$ cat src/rtl/traffic_signal_ctrl_pkg.sv
// traffic_pkg: shared types for the intersection controller.
//   light_t : 2-bit lamp code driven to the lamp drivers
//   state_t : controller state, also exported as the 3-bit state_o status code
package traffic_pkg;

  typedef enum logic [1:0] {
    LT_DARK   = 2'b00,
    LT_GREEN  = 2'b01,
    LT_YELLOW = 2'b10,
    LT_RED    = 2'b11
  } light_t;

  localparam int STATE_W = 3;

  // state_o encoding
  typedef enum logic [STATE_W-1:0] {
    MAIN_GREEN  = 3'd0,
    MAIN_YELLOW = 3'd1,
    ALL_RED_A   = 3'd2,
    SIDE_GREEN  = 3'd3,
    SIDE_YELLOW = 3'd4,
    ALL_RED_B   = 3'd5,
    FLASH       = 3'd6
  } state_t;

  function automatic int max_int(int a, int b);
    return (a > b) ? a : b;
  endfunction

endpackage

$ cat src/rtl/traffic_signal_ctrl_if.sv
// Controller <-> environment bundle.
//   sensor, flash_en              : requests into the controller
//   highway_signal, farm_signal   : lamp codes out
//   state_o, side_req_o           : status out
// master = environment side (sensor conditioning / status consumer), slave = controller.
interface traffic_signal_ctrl_if;
  import traffic_pkg::*;

  logic                 sensor;
  logic                 flash_en;
  light_t               highway_signal;
  light_t               farm_signal;
  logic [STATE_W-1:0]   state_o;
  logic                 side_req_o;

  modport master (
    output sensor, flash_en,
    input  highway_signal, farm_signal, state_o, side_req_o
  );

  modport slave (
    input  sensor, flash_en,
    output highway_signal, farm_signal, state_o, side_req_o
  );
endinterface

$ cat src/rtl/traffic_signal_ctrl_tick_gen.sv
// tick_gen: timing-tick prescaler.
//   clk, rst : clock, synchronous active-high reset
//   clr      : restart the tick period (state entry)
//   tick     : one-cycle strobe, first one TICK_DIV cycles after rst/clr
module tick_gen #(
  parameter int TICK_DIV = 4
) (
  input  logic clk,
  input  logic rst,
  input  logic clr,
  output logic tick
);
  localparam int W = (TICK_DIV > 1) ? $clog2(TICK_DIV) : 1;

  logic [W-1:0] cnt;

  // With TICK_DIV=1 cnt is pinned at 0 and tick is permanently high.
  assign tick = (cnt == W'(TICK_DIV - 1));

  always_ff @(posedge clk) begin
    if (rst || clr || tick) cnt <= '0;
    else                    cnt <= cnt + 1'b1;
  end
endmodule

$ cat src/rtl/traffic_signal_ctrl.sv
// traffic_signal_ctrl: highway/farm-road intersection controller.
//   clk, rst : clock, synchronous active-high reset (wins over flash_en)
//   bus      : slave side of traffic_signal_ctrl_if
//              sensor/flash_en in; lamp codes, state_o, side_req_o out.
// All outputs are decoded from registered state, so they change only on clk edges.
module traffic_signal_ctrl
  import traffic_pkg::*;
#(
  parameter int TICK_DIV       = 4,
  parameter int MAIN_GREEN_MIN = 8,
  parameter int YELLOW_T       = 3,
  parameter int ALL_RED_T      = 1,
  parameter int SIDE_GREEN_MIN = 4,
  parameter int SIDE_GREEN_MAX = 10,
  parameter int CNT_W          = 8
) (
  input  logic                  clk,
  input  logic                  rst,
  traffic_signal_ctrl_if.slave  bus
);
  localparam int MAX_DUR = max_int(max_int(MAIN_GREEN_MIN, YELLOW_T),
                                   max_int(ALL_RED_T, max_int(SIDE_GREEN_MIN, SIDE_GREEN_MAX)));

  if (SIDE_GREEN_MIN > SIDE_GREEN_MAX) begin : g_chk_side
    $error("SIDE_GREEN_MIN exceeds SIDE_GREEN_MAX");
  end
  if (TICK_DIV < 1 || MAIN_GREEN_MIN < 1 || YELLOW_T < 1 || ALL_RED_T < 1 ||
      SIDE_GREEN_MIN < 1) begin : g_chk_min
    $error("all durations and TICK_DIV must be at least 1");
  end
  if (CNT_W < 31 && (MAX_DUR - 1) > (2**CNT_W - 1)) begin : g_chk_cnt
    $error("CNT_W too narrow for the longest phase");
  end

  // Terminal timer values (duration - 1)
  localparam logic [CNT_W-1:0] MG_T    = CNT_W'(MAIN_GREEN_MIN - 1);
  localparam logic [CNT_W-1:0] Y_T     = CNT_W'(YELLOW_T - 1);
  localparam logic [CNT_W-1:0] AR_T    = CNT_W'(ALL_RED_T - 1);
  localparam logic [CNT_W-1:0] SGMIN_T = CNT_W'(SIDE_GREEN_MIN - 1);
  localparam logic [CNT_W-1:0] SGMAX_T = CNT_W'(SIDE_GREEN_MAX - 1);

  state_t           state, state_nxt;
  logic             tick, entry, lit, side_req;
  logic [CNT_W-1:0] tmr, tmr_term;
  light_t           hw, fm;

  // Any state change restarts both the prescaler and the phase timer.
  assign entry = (state_nxt != state);

  tick_gen #(.TICK_DIV(TICK_DIV)) u_tick (
    .clk  (clk),
    .rst  (rst),
    .clr  (entry),
    .tick (tick)
  );

  // State register
  always_ff @(posedge clk) begin
    if (rst) state <= MAIN_GREEN;
    else     state <= state_nxt;
  end

  // Next state; flash request overrides every phase exit.
  always_comb begin
    state_nxt = state;
    if (bus.flash_en && state != FLASH) begin
      state_nxt = FLASH;
    end else begin
      case (state)
        MAIN_GREEN:  if (tick && tmr >= MG_T && (side_req || bus.sensor)) state_nxt = MAIN_YELLOW;
        MAIN_YELLOW: if (tick && tmr == Y_T)  state_nxt = ALL_RED_A;
        ALL_RED_A:   if (tick && tmr == AR_T) state_nxt = SIDE_GREEN;
        SIDE_GREEN:  if (tick && (tmr == SGMAX_T || (tmr >= SGMIN_T && !bus.sensor)))
                       state_nxt = SIDE_YELLOW;
        SIDE_YELLOW: if (tick && tmr == Y_T)  state_nxt = ALL_RED_B;
        ALL_RED_B:   if (tick && tmr == AR_T) state_nxt = MAIN_GREEN;
        FLASH:       if (!bus.flash_en)       state_nxt = ALL_RED_B;
        default:     state_nxt = MAIN_GREEN;
      endcase
    end
  end

  // Per-state saturation point of the phase timer
  always_comb begin
    tmr_term = '0;
    case (state)
      MAIN_GREEN:              tmr_term = MG_T;
      MAIN_YELLOW, SIDE_YELLOW: tmr_term = Y_T;
      ALL_RED_A, ALL_RED_B:    tmr_term = AR_T;
      SIDE_GREEN:              tmr_term = SGMAX_T;
      default:                 tmr_term = '0;
    endcase
  end

  always_ff @(posedge clk) begin
    if (rst || entry)                tmr <= '0;
    else if (tick && tmr != tmr_term) tmr <= tmr + 1'b1;
  end

  // Request latch: a one-cycle sensor pulse in MAIN_GREEN is remembered
  // until the side road actually gets its green.
  always_ff @(posedge clk) begin
    if (rst)                                 side_req <= 1'b0;
    else if (entry && state_nxt == SIDE_GREEN) side_req <= 1'b0;
    else if (state == MAIN_GREEN && bus.sensor) side_req <= 1'b1;
  end

  // Flash phase: lit on entry, toggles on each tick while flashing.
  always_ff @(posedge clk) begin
    if (rst)                              lit <= 1'b1;
    else if (entry && state_nxt == FLASH) lit <= 1'b1;
    else if (state == FLASH && tick)      lit <= ~lit;
  end

  // Lamp decode
  always_comb begin
    hw = LT_RED;
    fm = LT_RED;
    case (state)
      MAIN_GREEN:  hw = LT_GREEN;
      MAIN_YELLOW: hw = LT_YELLOW;
      SIDE_GREEN:  fm = LT_GREEN;
      SIDE_YELLOW: fm = LT_YELLOW;
      FLASH: begin
        hw = lit ? LT_YELLOW : LT_DARK;
        fm = lit ? LT_RED    : LT_DARK;
      end
      default: ;
    endcase
  end

  assign bus.highway_signal = hw;
  assign bus.farm_signal    = fm;
  assign bus.state_o        = state;
  assign bus.side_req_o     = side_req;
endmodule
$ cat src/flat_wrapper.sv
// flat-port wrapper written by rule: the top's interface ports become plain ports
module traffic_signal_ctrl_flat import traffic_pkg::*;
#(
  parameter int TICK_DIV       = 4,
  parameter int MAIN_GREEN_MIN = 8,
  parameter int YELLOW_T       = 3,
  parameter int ALL_RED_T      = 1,
  parameter int SIDE_GREEN_MIN = 4,
  parameter int SIDE_GREEN_MAX = 10,
  parameter int CNT_W          = 8
)
  (clk, rst, bus_sensor, bus_flash_en, bus_highway_signal, bus_farm_signal, bus_state_o, bus_side_req_o);
  traffic_signal_ctrl_if bus_i ();
  input  logic clk;
  input  logic rst;
  input wire logic [$bits(bus_i.sensor)-1:0] bus_sensor;
  input wire logic [$bits(bus_i.flash_en)-1:0] bus_flash_en;
  output wire logic [$bits(bus_i.highway_signal)-1:0] bus_highway_signal;
  output wire logic [$bits(bus_i.farm_signal)-1:0] bus_farm_signal;
  output wire logic [$bits(bus_i.state_o)-1:0] bus_state_o;
  output wire logic [$bits(bus_i.side_req_o)-1:0] bus_side_req_o;
  assign bus_i.sensor = bus_sensor;
  assign bus_i.flash_en = bus_flash_en;
  assign bus_highway_signal = bus_i.highway_signal;
  assign bus_farm_signal = bus_i.farm_signal;
  assign bus_state_o = bus_i.state_o;
  assign bus_side_req_o = bus_i.side_req_o;
  traffic_signal_ctrl #(.TICK_DIV(TICK_DIV), .MAIN_GREEN_MIN(MAIN_GREEN_MIN), .YELLOW_T(YELLOW_T), .ALL_RED_T(ALL_RED_T), .SIDE_GREEN_MIN(SIDE_GREEN_MIN), .SIDE_GREEN_MAX(SIDE_GREEN_MAX), .CNT_W(CNT_W)) u_core (.clk(clk), .rst(rst), .bus(bus_i));
endmodule
$ cat config.mk
export PLATFORM = ihp-sg13g2
export DESIGN_NAME = traffic_signal_ctrl_flat
export DESIGN_NICKNAME = d
export VERILOG_FILES = /design/src/rtl/traffic_signal_ctrl_pkg.sv /design/src/rtl/traffic_signal_ctrl_if.sv /design/src/rtl/traffic_signal_ctrl_tick_gen.sv /design/src/rtl/traffic_signal_ctrl.sv /design/src/flat_wrapper.sv
export SDC_FILE = /design/constraint.sdc
export NUM_CORES = 1
export LEC_CHECK = 0
export ABC_AREA = 1
export BUFFER_PORTS_ARGS = -buffer_cell sg13g2_buf_2
export CORE_AREA = 20 20 83 86
export DETAILED_ROUTE_END_ITERATION = 12
export DIE_AREA = 0 0 103 106
export PLACE_DENSITY = 0.72
export SETUP_SLACK_MARGIN = 0.4
export SLEW_MARGIN = 20
export SYNTH_ARGS = -nofsm -noshare
export SYNTH_HDL_FRONTEND = slang
export SYNTH_SLANG_ARGS = --single-unit
$ cat constraint.sdc
create_clock -name clk -period 3.3 [get_ports clk]
set_clock_uncertainty 0.2 [all_clocks]
set_input_delay 0.66 -clock clk [delete_from_list [all_inputs] [get_ports clk]]
set_output_delay 0.66 -clock clk [all_outputs]
set_load 0.02 [all_outputs]
# After elaboration in Yosys (flattened, before gate mapping)
# Index checks and enable logic that the tools add are counted.
# W data, S select, Z words.
# word_totals
output_inout_bits,8
reg_bits,15
input_bits,4
# op_classes
n_lt_le_gt_ge,2
reduce_logical,22
bitwise_logic,1
addsub,2
n_eq_ne,14
muxes,14
# op_table
operator,n
$mux W3,8
$pmux W3 S7,1
$eq A3 B3 Y1 const B,4
$logic_and A1 B1 Y1,12
$pmux W2 S3,2
$pmux W4 S3,1
$eq A3 B2 Y1 const B,3
$add A8 B1 Y8 const B,1
$eq A8 B2 Y1 const B,1
$eq A8 B4 Y1 const B,1
$ge A8 B2 Y1 const B,1
$ge A8 B3 Y1 const B,1
$logic_not A8 Y1,1
$ne A8 B4 Y1,1
$reduce_or A2 Y1,3
$logic_or A1 B1 Y1,4
$mux W2,2
$eq A3 B1 Y1 const B,1
$logic_not A3 Y1,1
$ne A3 B3 Y1,1
$ne A3 B3 Y1 const B,1
$add A2 B1 Y2 const B,1
$eq A2 B2 Y1 const B,1
$logic_not A1 Y1,1
$not A1 Y1,1

# Longest topological paths before layout
# Gate-level depths: netlist of the first run.
# depth
ltp_word,10
depth_mapped,15

# Cells and area by module
# A second synthesis of the first run with hierarchy kept.
# hier_totals
hier_cells,162
hier_area_um2,2032.1
# by_module_without_submodules
mod,instances,cells_per_inst,area_each_um2,seq_area_each_um2
traffic_signal_ctrl,1,150,1841.6,636.9
tick_gen,1,12,190.5,98.0

# Worst setup path after synthesis of the first run
# OpenSTA, ideal clock, no wires.
# synth_timing
path_kind,reg-to-output
start,"reg u_core.state[0], in the netlist u_core.bus.state_o[0]"
end,out bus_farm_signal[1]
n_path_buf,0
required_time_ns,2.440
t_arrival_ns,0.825
path_stages_with_launch,7
path_slack_ns,1.615
path_cell_list,dfrbpq_1 inv_1 nand2_1 nor2_1 inv_1 nor2_1 nor2_1
# synth_between
elab_chain_cells,2
# synth_rtl
item,line,text
"start, declared",traffic_signal_ctrl.sv:42,"state_t state, state_nxt;"
"start signal, assigned",traffic_signal_ctrl.sv:60,else state <= state_nxt;
$eq A3 B3 Y1 / $eq A3 B2 Y1 (equally long branches),traffic_signal_ctrl.sv:119,case (state)
$pmux W2 S3 *,traffic_signal_ctrl.sv:119,
"end, declared",flat_wrapper.sv:19,output wire logic [$bits(bus_i.farm_signal)-1:0] bus_farm_signal;
# Mark *: on every way between the ends. The rest lies on a longest branch, timed or not.

# Final worst setup path of the first run
# Same ends and word-level chain as after synthesis.

==> results of run 1 <==
[cell usage after synthesis]
library cell  number  area (um^2)
nor2_1            20          145
o21ai_1            4         36.3
nand2_1           25          181
nor3_2             3         49.0
nand2_2           10          109
inv_2              4         29.0
nand2b_1           5         45.4
xnor2_1            5         72.6
nor2_2            14          152
a21oi_1           11         99.8
nor2b_2            1         12.7
nand3_1           13          118
dfrbpq_1          15          735
inv_1             16         87.1
buf_4              1         14.5
nor4_1             1         10.9
xor2_1             3         43.5
nor4_2             1         21.8
tiehi              1         7.26
and2_1             1         9.07
nor3_1             4         36.3
[layout make-up]
class / count / area, um^2 / share of cell area (%)
clock buffers: 5 / 45.4 / 2.01
clock inverters: 1 / 5.44 / 0.241
inverters: 20 / 116 / 5.14
multi-input cells: 121 / 1140 / 50.6
flip-flops and latches: 15 / 735 / 32.5
tie cells: 15 / 109 / 4.82
repair buffers: 12 / 107 / 4.74
[flip-flops by register name, indices dropped and copies added (netlist names)]
register               cells
u_core.tmr                 8
u_core.bus.side_req_o      1
u_core.bus.state_o         3
u_core.lit                 1
u_core.u_tick.cnt          2
[through the flow]
stage,setup WS [ns],power (W),cells,utilization (%)
after floorplan,1.62,0.000279,172,-
after global placement,1.31,0.000289,183,58.6
after detailed placement,1.25,0.000290,183,58.6
after CTS,1.22,0.000362,189,59.9
after global routing,1.11,0.000374,189,59.9
final,1.25,0.000357,189,59.9
[worst min-delay path by stage]
stage / startpoint / to / slack, ns / depth (start not counted)
6_report: u_core.u_tick.cnt[0] / u_core.u_tick.cnt[0] / 0.12 / 1
5_1_grt: u_core.u_tick.cnt[0] / u_core.u_tick.cnt[0] / 0.14 / 1
4_1_cts: u_core.u_tick.cnt[0] / u_core.u_tick.cnt[0] / 0.12 / 1
3_5_place_dp: u_core.u_tick.cnt[0] / u_core.u_tick.cnt[0] / 0.11 / 1
3_3_place_gp: u_core.u_tick.cnt[0] / u_core.u_tick.cnt[0] / 0.11 / 1
2_1_floorplan: u_core.u_tick.cnt[0] / u_core.u_tick.cnt[0] / 0.09 / 1
[kinds of logic after synthesis]
group / count (synthesis)
and+or+nand+nor: 98
buffers and inverters: 21
AOI/OAI and AO/OA: 15
DFF: 15
xor gates and xnor gates: 8
other: 1
[report_power, final]
part | internal, W | switching, W | total, W
clock | 0.0000308 | 0.0000397 | 0.0000706
sequential | 0.000248 | 0.00000356 | 0.000252
combinational | 0.0000114 | 0.0000234 | 0.0000349
[per-layer routing]
metal	track usage (%)	up-vias	share of wire (%)
Metal1	-	556	-
Metal4	0	0	2.5
Metal3	7.64	18	43
Metal2	12.5	429	54
Metal5	0	-	0
==> impl_metrics.json, run 1 <==
{
  "cp_common_cell": "nor2_1",
  "layout_common_cells": "nand2_1 (25), nor2_1 (20), inv_1 (17)",
  "synth.area.mux_share_pct": 0,
  "r2r_slack_ns": 1.45,
  "cp.depth": 7,
  "rows": 16,
  "portBuffers": 11,
  "syn2layout_area_growth_pct": 12.2,
  "path_buf_inv": 3,
  "worst_setup_path_start_kind": "register",
  "cts_root_buf": "buf_2",
  "wl_metal2_mm": 1.87,
  "fin_crit_sh_pct": 62.1,
  "leakagePower_nw": 97.1,
  "final_area_um2": 2260,
  "crit_family": "simple AND/OR/NAND/NOR gates",
  "cp_data_required_time_ns": 2.44,
  "numCtsBuffers": 5,
  "critPathCapture": "bus_farm_signal[1]",
  "synth_compound_gate_area_share_pct": 6.75,
  "hpwl_mm": 2.80,
  "grt_antenna_before_repair": 0,
  "grt_max_degree": 9,
  "ys_ff_latch": 15,
  "cts_tree": "built",
  "startpoint": "u_core.bus.state_o[0]",
  "synth_comb_area_leader": "simple AND/OR/NAND/NOR gates",
  "insertion_delay_ns": 0.18,
  "drtIter0Drc": 42,
  "cap_violations": 0,
  "drt_pass1_iterations": 4,
  "tns_ns": 0,
  "ant_nets": 0,
  "grt_pass1_wl_mm": 5.85,
  "grt_pass1_vias": 1039,
  "avgRoutedWirePerCell_um": 18.2,
  "cp_max_fo": 6,
  "synth-xor-area-share_pct": 5.76,
  "start_util_pct": 53.4,
  "place_congestion": 0.478,
  "cts_resized": 0,
  "antenna_cells": 0,
  "setup_viol": 0,
  "overflow": 0,
  "gr-usage-all-layers_pct": 4.86,
  "die_w_um": 103,
  "vdd_drop_max_mv": 1.31,
  "status": "completed",
  "worst-setup-path-type": "register to output pin",
  "clockBufferDepth": 2,
  "synth-seq-area-share_pct": 36.5,
  "yosysUniqueCellTypes": 21,
  "tightest_slew_ns": 0.247,
  "powerDensity_nw_per_um2": 158,
  "holdWs_ns": 0.121,
  "num-fill-cells": 238,
  "cp_cell_sequence": "inv_1 > nand2_1 > nor2_1 > inv_1 > nor2_1 > nor2_1 > buf_2",
  "die_y_um": 106,
  "worstSetupEndpointType": "output pin",
  "drv_slew": 0,
  "io_pins": 12,
  "dieArea_um2": 10900,
  "synthesis.instances": 158,
  "syn_area_per_cell_um2": 12.8,
  "fmax_ghz": 0.488,
  "slowest_stage": "dfrbpq_1",
  "yosys_warnings": 1,
  "tap_cells": 0,
  "rsz0062_at_grt": "false",
  "cp_data_arrival_time_ns": 1.19,
  "cts_sinks": 15,
  "rr_startpoint": "u_core.tmr[6]",
  "via_per_inst": 5.31,
  "num_vias": 1003,
  "hold_path_class": "register to register",
  "fp.coreArea_um2": 3770,
  "mostFrequentLayoutCell": "nand2_1",
  "wl_mm": 3.45,
  "nets": 194,
  "drv_fanout": 0,
  "dpl_cell_area_um2": 2210,
  "post-route-drc-count": 0,
  "layout_min_cycle_time_ns": 2.05,
  "synth_simple_gate_area_share_pct": 44.2,
  "cts-hold-fix-buffers": 0,
  "relSlewSlack_pct": 90.1,
  "regToRegEndpoint": "u_core.tmr[1]",
  "reg2regPathDepth": 13,
  "slowest_delay_ns": 0.23,
  "h-tree-depth": 2,
  "drive_above_1_share_pct": 25.9,
  "finalHoldViolations": 0,
  "cts_setup_buffers": 0,
  "synth_area_um2": 2020,
  "wl_metal3_mm": 1.49,
  "clk_pin_slew_ns": 0.05,
  "wl_metal4_um": 86
}
No activity file was read; power rests on OpenSTA's default activity.
==> run 2, diff against run 1 <==
Settings changed: ABC_AREA 1 to 0, CORE_AREA 20 20 83 86 to 20 20 84 87, DIE_AREA 0 0 103 106 to 0 0 104 107, PLACE_DENSITY 0.72 to 0.74.
Clock period 3.3 ns to 1.8 ns, I/O delays scaled along.
==> run 2 against run 1 <==
Effect of this change:
- design area up 21%
- combinational power rose to 3.1 times the previous value
- total power up 97%
- critical path depth unchanged
- wire length up 57%
- utilization up 6.7 points
- sequential share of layout area down 5.1 points
- register-to-register slack worse by 1.2 ns
- via count up 42%
- worst setup slack worse by 0.99 ns
- sequential power up 83%
- global-route usage up 1.6 points
- critical path type is now register to register
==> impl_metrics.json, run 2 <==
{
  "status": "completed",
  "drt_pass1_iterations": 4,
  "place_ws_ns": 0.173,
  "synth_area_leaders": "dfrbpq_1 (36%), nor2_1 (8.2%), a21oi_1 (6.7%)",
  "wl_mm": 5.41,
  "combPwrFrac_pct": 15.4,
  "nets": 225,
  "synth_flop_cell": "dfrbpq_1",
  "post-route-drc-count": 0,
  "clk_pin_slew_ns": 0.05,
  "fmax_ghz": 0.650,
  "drtIter0Drc": 138,
  "whs_endpoint": "u_core.u_tick.cnt[0]",
  "overflow": 0,
  "mostFrequentLayoutCell": "buf_1",
  "powerDensity_nw_per_um2": 258,
  "tns_ns": 0,
  "ant_nets": 0,
  "tightest_slew_ns": 0.190,
  "power_frac_seq_pct": 65.4,
  "drv_fanout": 0,
  "cap_violations": 0,
  "avgRoutedWirePerCell_um": 24.6,
  "tap_cells": 0,
  "largest_reg_flops": 8,
  "layout_common_cells": "buf_1 (32), buf_2 (22), nor2_1 (18)",
  "setup_slack_ns": 0.263,
  "grt_pass1_wl_mm": 7.74,
  "place_congestion": 0.482,
  "rows": 17,
  "min_path_cells": 1,
  "h-tree-depth": 2,
  "leakagePower_nw": 99.8,
  "swShare_pct": 20.7,
  "worst-setup-path-type": "register to register",
  "syn_area_per_cell_um2": 13.5,
  "hold_path_class": "register to register",
  "reg2regPathDepth": 7,
  "synth_area_um2": 2040,
  "worstSetupEndpointType": "register",
  "yosys-top-cells-count": "nor2_1 (23), a21oi_1 (15), dfrbpq_1 (15), o21ai_1 (13), nand2_1 (12)",
  "cts_root_buf": "buf_2",
  "layout_min_cycle_time_ns": 1.54,
  "regToRegEndpoint": "u_core.bus.side_req_o",
  "vdd_drop_max_mv": 2.37,
  "clockBufferDepth": 2,
  "ys_ff_latch": 15,
  "finalHoldViolations": 0,
  "stdcell_count": 220,
  "p_int_w": 0.000559,
  "synth-seq-area-share_pct": 35.9,
  "cts_tree": "built",
  "cts_sinks": 15,
  "num_vias": 1423,
  "cp_data_required_time_ns": 1.65,
  "start_util_pct": 49.8,
  "setup_viol": 0,
  "worstHoldStart": "u_core.u_tick.cnt[0]",
  "yosysUniqueCellTypes": 30,
  "rr_startpoint": "u_core.tmr[6]",
  "regMostFlops": "u_core.tmr",
  "dpl_cell_area_um2": 2220,
  "gr-usage-all-layers_pct": 6.44,
  "power_switching_w": 0.000146,
  "dp_cells": 177,
  "insertion_delay_ns": 0.19,
  "numCtsBuffers": 5,
  "fin_crit_sh_pct": 85.4,
  "io_pins": 12,
  "final_area_um2": 2730,
  "yosys.area.top_type": "dfrbpq_1",
  "die_w_um": 104,
  "grt_max_degree": 9,
  "synth.most_common_cell": "nor2_1",
  "fp.coreArea_um2": 4100,
  "cp_max_fo": 3,
  "clkPwrFrac_pct": 19.2,
  "dieArea_um2": 11100,
  "drive_above_1_share_pct": 27.7,
  "antenna_cells": 0,
  "cp_data_arrival_time_ns": 1.39,
  "yosys_warnings": 1,
  "portBuffers": 11,
  "syn2layout_area_growth_pct": 33.7,
  "via_per_inst": 6.47,
  "r2r_slack_ns": 0.26,
  "rsz0062_at_grt": "true",
  "die_y_um": 107,
  "hpwl_mm": 2.81,
  "grt_pass1_vias": 1360,
  "yosysTopAreaCellShare_pct": 35.9,
  "relSlewSlack_pct": 92.4,
  "worst_setup_path_start_kind": "register",
  "grt_antenna_before_repair": 0,
  "drv_slew": 0,
  "synthesis.instances": 152
}
## run 2: changes by cell type after synthesis, sizes merged, moves of 3 or more
cell and change:
a21o +6, o21ai +9, inv -11, buf +6
nand2 -23, a22oi +4, nand3 -7, nor2 -11
nand4 +3, a21oi +4, nor2b +4
## run 2: cells by family (layout without fill, tap and decap cells)
group / after synthesis / after routing / share of synthesized area, %
xor+xnor: 10 / 10 / 7.10
buf+inv: 16 / 70 / 6.66
flops: 15 / 15 / 35.9
mux: 1 / 1 / 0.976
compound gates: 39 / 39 / 19.0
simple gates: 70 / 70 / 30.0
other cells: 1 / 15 / 0.355
## run 2: layout make-up
cell class / instances / area, um^2
clock buffers: 5 / 45.4
clock inverters: 1 / 5.44
fillers: 212 / 1370
inverters: 9 / 50.8
multi-input cells: 120 / 1260
flip-flops and latches: 15 / 749
tie cells: 15 / 109
repair buffers: 55 / 510
## run 2: worst max-delay path, stage by stage, from the launching register on
cell and delay (ns):
dfrbpq_2 0.20, or4_2 0.28, nor4_2 0.14, o21ai_1 0.13, a221oi_1 0.20, buf_1 0.13, a21oi_2 0.06, nor3_2 0.07
## run 2: power groups by stage
stage	clock, W	sequential (W)	combinational (W)
after floorplan	0	0.000468	0.0000472
after global placement	0	0.000466	0.0000686
after detailed placement	0	0.000466	0.0000690
after CTS	0.000139	0.000460	0.0000910
after global routing	0.000153	0.000461	0.000115
final	0.000135	0.000461	0.000108
## run 2: worst max path at each step
stage / from / end / slack [ns] / depth (start not counted)
final: u_core.tmr[6] / u_core.bus.side_req_o / 0.26 / 7
after global routing: u_core.bus.state_o[1] / u_core.tmr[7] / 0.21 / 8
after CTS: u_core.tmr[7] / u_core.bus.state_o[0] / 0.34 / 7
after detailed placement: u_core.tmr[6] / u_core.tmr[6] / 0.17 / 7
after global placement: u_core.tmr[6] / u_core.tmr[7] / 0.21 / 8
after floorplan: u_core.tmr[6] / u_core.tmr[5] / 0.40 / 7
## run 2: what timing repair did
item | in CTS | in global routing
pin swaps | 10 | 9
setup buffers | 29 | 8
setup endpoints to repair | 17 | 19
hold buffers | 0 | 0
resized for setup | 29 | 13
## run 2: per-stage QoR
stage               total power, W  hold slack, ns  util [%]
CTS                       0.000691           0.101      63.4
global placement          0.000534          0.0854      54.0
floorplan                 0.000515          0.0651         -
finish                    0.000704          0.0959      66.7
global route              0.000728           0.114      66.7
detailed placement        0.000535          0.0880      54.0
## run 2: per-layer routing
layer / routed length (um) / up-vias / GRT usage (%) / share of wire (%)
Metal1: - / 650 / - / -
Metal5: 12 / - / 0 / 0.22
Metal4: 1040 / 6 / 2.49 / 19
Metal3: 2080 / 138 / 8.92 / 38
Metal2: 2280 / 629 / 15.8 / 42
==> run 3, diff against run 2 <==
Settings changed: BUFFER_PORTS_ARGS -buffer_cell sg13g2_buf_2 to -buffer_cell sg13g2_buf_4, SKIP_LAST_GASP set to 1.
==> run 3 against run 2 <==
Effect of this change:
- register-to-register slack improved by 0.06 ns
- combinational power fell by 13%
- non-clock buffer count is 20 lower
- clock power grew 3%
- worst hold slack gained 0.0047 ns
- utilization shrank 3.4 points
- maximum frequency is 3.9% higher
- die area unchanged
- cell count decreased by 9.1%
- total power fell by 1.3%
- critical endpoint is now u_core.tmr[7]
==> impl_metrics.json, run 3 (same netlist as run 2, synthesis figures left out) <==
{
  "cp_data_required_time_ns": 1.67,
  "drv_slew": 0,
  "p_int_w": 0.000557,
  "fmax_ghz": 0.676,
  "leakagePower_nw": 109,
  "rsz0062_at_grt": "true",
  "h-tree-depth": 2,
  "hold_path_class": "register to register",
  "reg2regPathDepth": 8,
  "slowest_stage": "dfrbpq_2",
  "dp_cells": 180,
  "r2r_slack_ns": 0.32,
  "regMostFlops": "u_core.tmr",
  "io_pins": 12,
  "worst_setup_path_start_kind": "register",
  "drtIter0Drc": 133,
  "cp_max_fo": 7,
  "clockBufferDepth": 2,
  "finalHoldViolations": 0,
  "die_w_um": 104,
  "cts_root_buf": "buf_2",
  "powerDensity_nw_per_um2": 268,
  "layout_min_cycle_time_ns": 1.48,
  "cts_tree": "built",
  "power_w": 0.000695,
  "wl_mm": 4.01,
  "nets": 205,
  "ant_nets": 0,
  "slowest_delay_ns": 0.19,
  "cp_cell_sequence": "buf_2 > nor4_2 > nand4_1 > nor3_2 > o21ai_1 > a22oi_1 > buf_4 > nor2_1",
  "cts_sinks": 15,
  "grt_antenna_before_repair": 0,
  "tightest_slew_ns": 0.196,
  "gr-usage-all-layers_pct": 5.28,
  "min_path_cells": 1,
  "largest_reg_flops": 8,
  "drv_fanout": 0,
  "power_frac_seq_pct": 66.5,
  "drive_above_1_share_pct": 27.5,
  "numCtsBuffers": 5,
  "mostFrequentLayoutCell": "nor2_1",
  "setup_slack_ns": 0.320,
  "cap_violations": 0,
  "place_ws_ns": 0.204,
  "num_vias": 1200,
  "fp.coreArea_um2": 4100,
  "insertion_delay_ns": 0.19,
  "grt_pass1_vias": 1127,
  "avgRoutedWirePerCell_um": 20.0,
  "grt_pass1_wl_mm": 6.42,
  "setup_viol": 0,
  "post-route-drc-count": 0,
  "drt_pass1_iterations": 4,
  "status": "completed",
  "antenna_cells": 0,
  "whs_endpoint": "u_core.u_tick.cnt[0]",
  "relSlewSlack_pct": 92.2,
  "holdWs_ns": 0.101,
  "start_util_pct": 49.8,
  "regToRegEndpoint": "u_core.tmr[7]",
  "via_per_inst": 6.00,
  "tns_ns": 0,
  "combPwrFrac_pct": 13.5,
  "portBuffers": 11,
  "place_congestion": 0.485,
  "worstHoldStart": "u_core.u_tick.cnt[0]",
  "vdd_drop_max_mv": 1.84,
  "clk_pin_slew_ns": 0.05,
  "grt_max_degree": 9,
  "cp_data_arrival_time_ns": 1.35,
  "power_switching_w": 0.000138,
  "dieArea_um2": 11100,
  "syn2layout_area_growth_pct": 26.8,
  "rows": 17,
  "worstSetupEndpointType": "register",
  "stdcell_count": 200,
  "fin_crit_sh_pct": 82.2,
  "overflow": 0,
  "die_y_um": 107,
  "tap_cells": 0,
  "worst-setup-path-type": "register to register",
  "layout_common_cells": "nor2_1 (17), tiehi (15), buf_1 (14)",
  "clkPwrFrac_pct": 20.0,
  "hpwl_mm": 2.85,
  "rr_startpoint": "u_core.tmr[6]",
  "swShare_pct": 19.9
}
==> run 3: cell types whose count changed in the layout (fill, tap and decap cells not counted), sizes merged <==
cell  before  now
buf       60   40
==> run 3: power groups by stage <==
| stage | clock (W) | sequential [W] | combinational (W) |
|---|---|---|---|
| 2_1_floorplan | 0 | 0.000468 | 0.0000472 |
| 4_1_cts | 0.000144 | 0.000461 | 0.0000841 |
| 3_5_place_dp | 0 | 0.000467 | 0.0000752 |
| 6_report | 0.000139 | 0.000462 | 0.0000942 |
| 3_3_place_gp | 0 | 0.000467 | 0.0000756 |
| 5_1_grt | 0.000159 | 0.000462 | 0.000102 |
==> run 3: final cells by class <==
cell class              instances  area [um^2]
multi-input cells             120         1240
repair buffers                 35          392
inverters                       9         52.6
tie cells                      15          109
flip-flops and latches         15          749
fillers                       216         1510
clock buffers                   5         45.4
clock inverters                 1         5.44
==> run 3: worst max-delay path by stage <==
stage / start / to / slack (ns) / depth (start not counted)
final: u_core.tmr[6] / u_core.tmr[7] / 0.32 / 8
after global placement: bus_flash_en / u_core.tmr[3] / 0.21 / 8
after floorplan: u_core.tmr[6] / u_core.tmr[5] / 0.40 / 7
after CTS: u_core.bus.state_o[1] / bus_highway_signal[0] / 0.33 / 6
after detailed placement: u_core.tmr[6] / u_core.tmr[3] / 0.20 / 7
after global routing: u_core.tmr[6] / u_core.tmr[7] / 0.20 / 8
==> run 3: per-layer routing <==
metal	track usage (%)	wire (um)	up-vias
Metal5	0	0	-
Metal4	0	174	0
Metal3	8.00	1770	48
Metal2	14.0	2060	544
Metal1	-	-	608
==> run 3: critical path: cells and delay by family, from the launching register on <==
family | cells | cell delay (ns)
flops | 1 | 0.19
buf+inv | 2 | 0.23
simple gates | 4 | 0.49
compound gates | 2 | 0.24
==> run 3: stage by stage <==
step	cell area, um^2	util, %
CTS	2500	60.9
detailed placement	2300	56.0
floorplan	2150	-
global route	2590	63.2
finish	2590	63.2
global placement	2300	56.0
==> run 3: what timing repair did <==
| action | in CTS | in global routing |
|---|---|---|
| pin swaps | 9 | 8 |
| endpoints found under the setup margin | 16 | 18 |
| hold buffers | 0 | 0 |
| setup buffers | 11 | 3 |
| resized for setup | 22 | 15 |
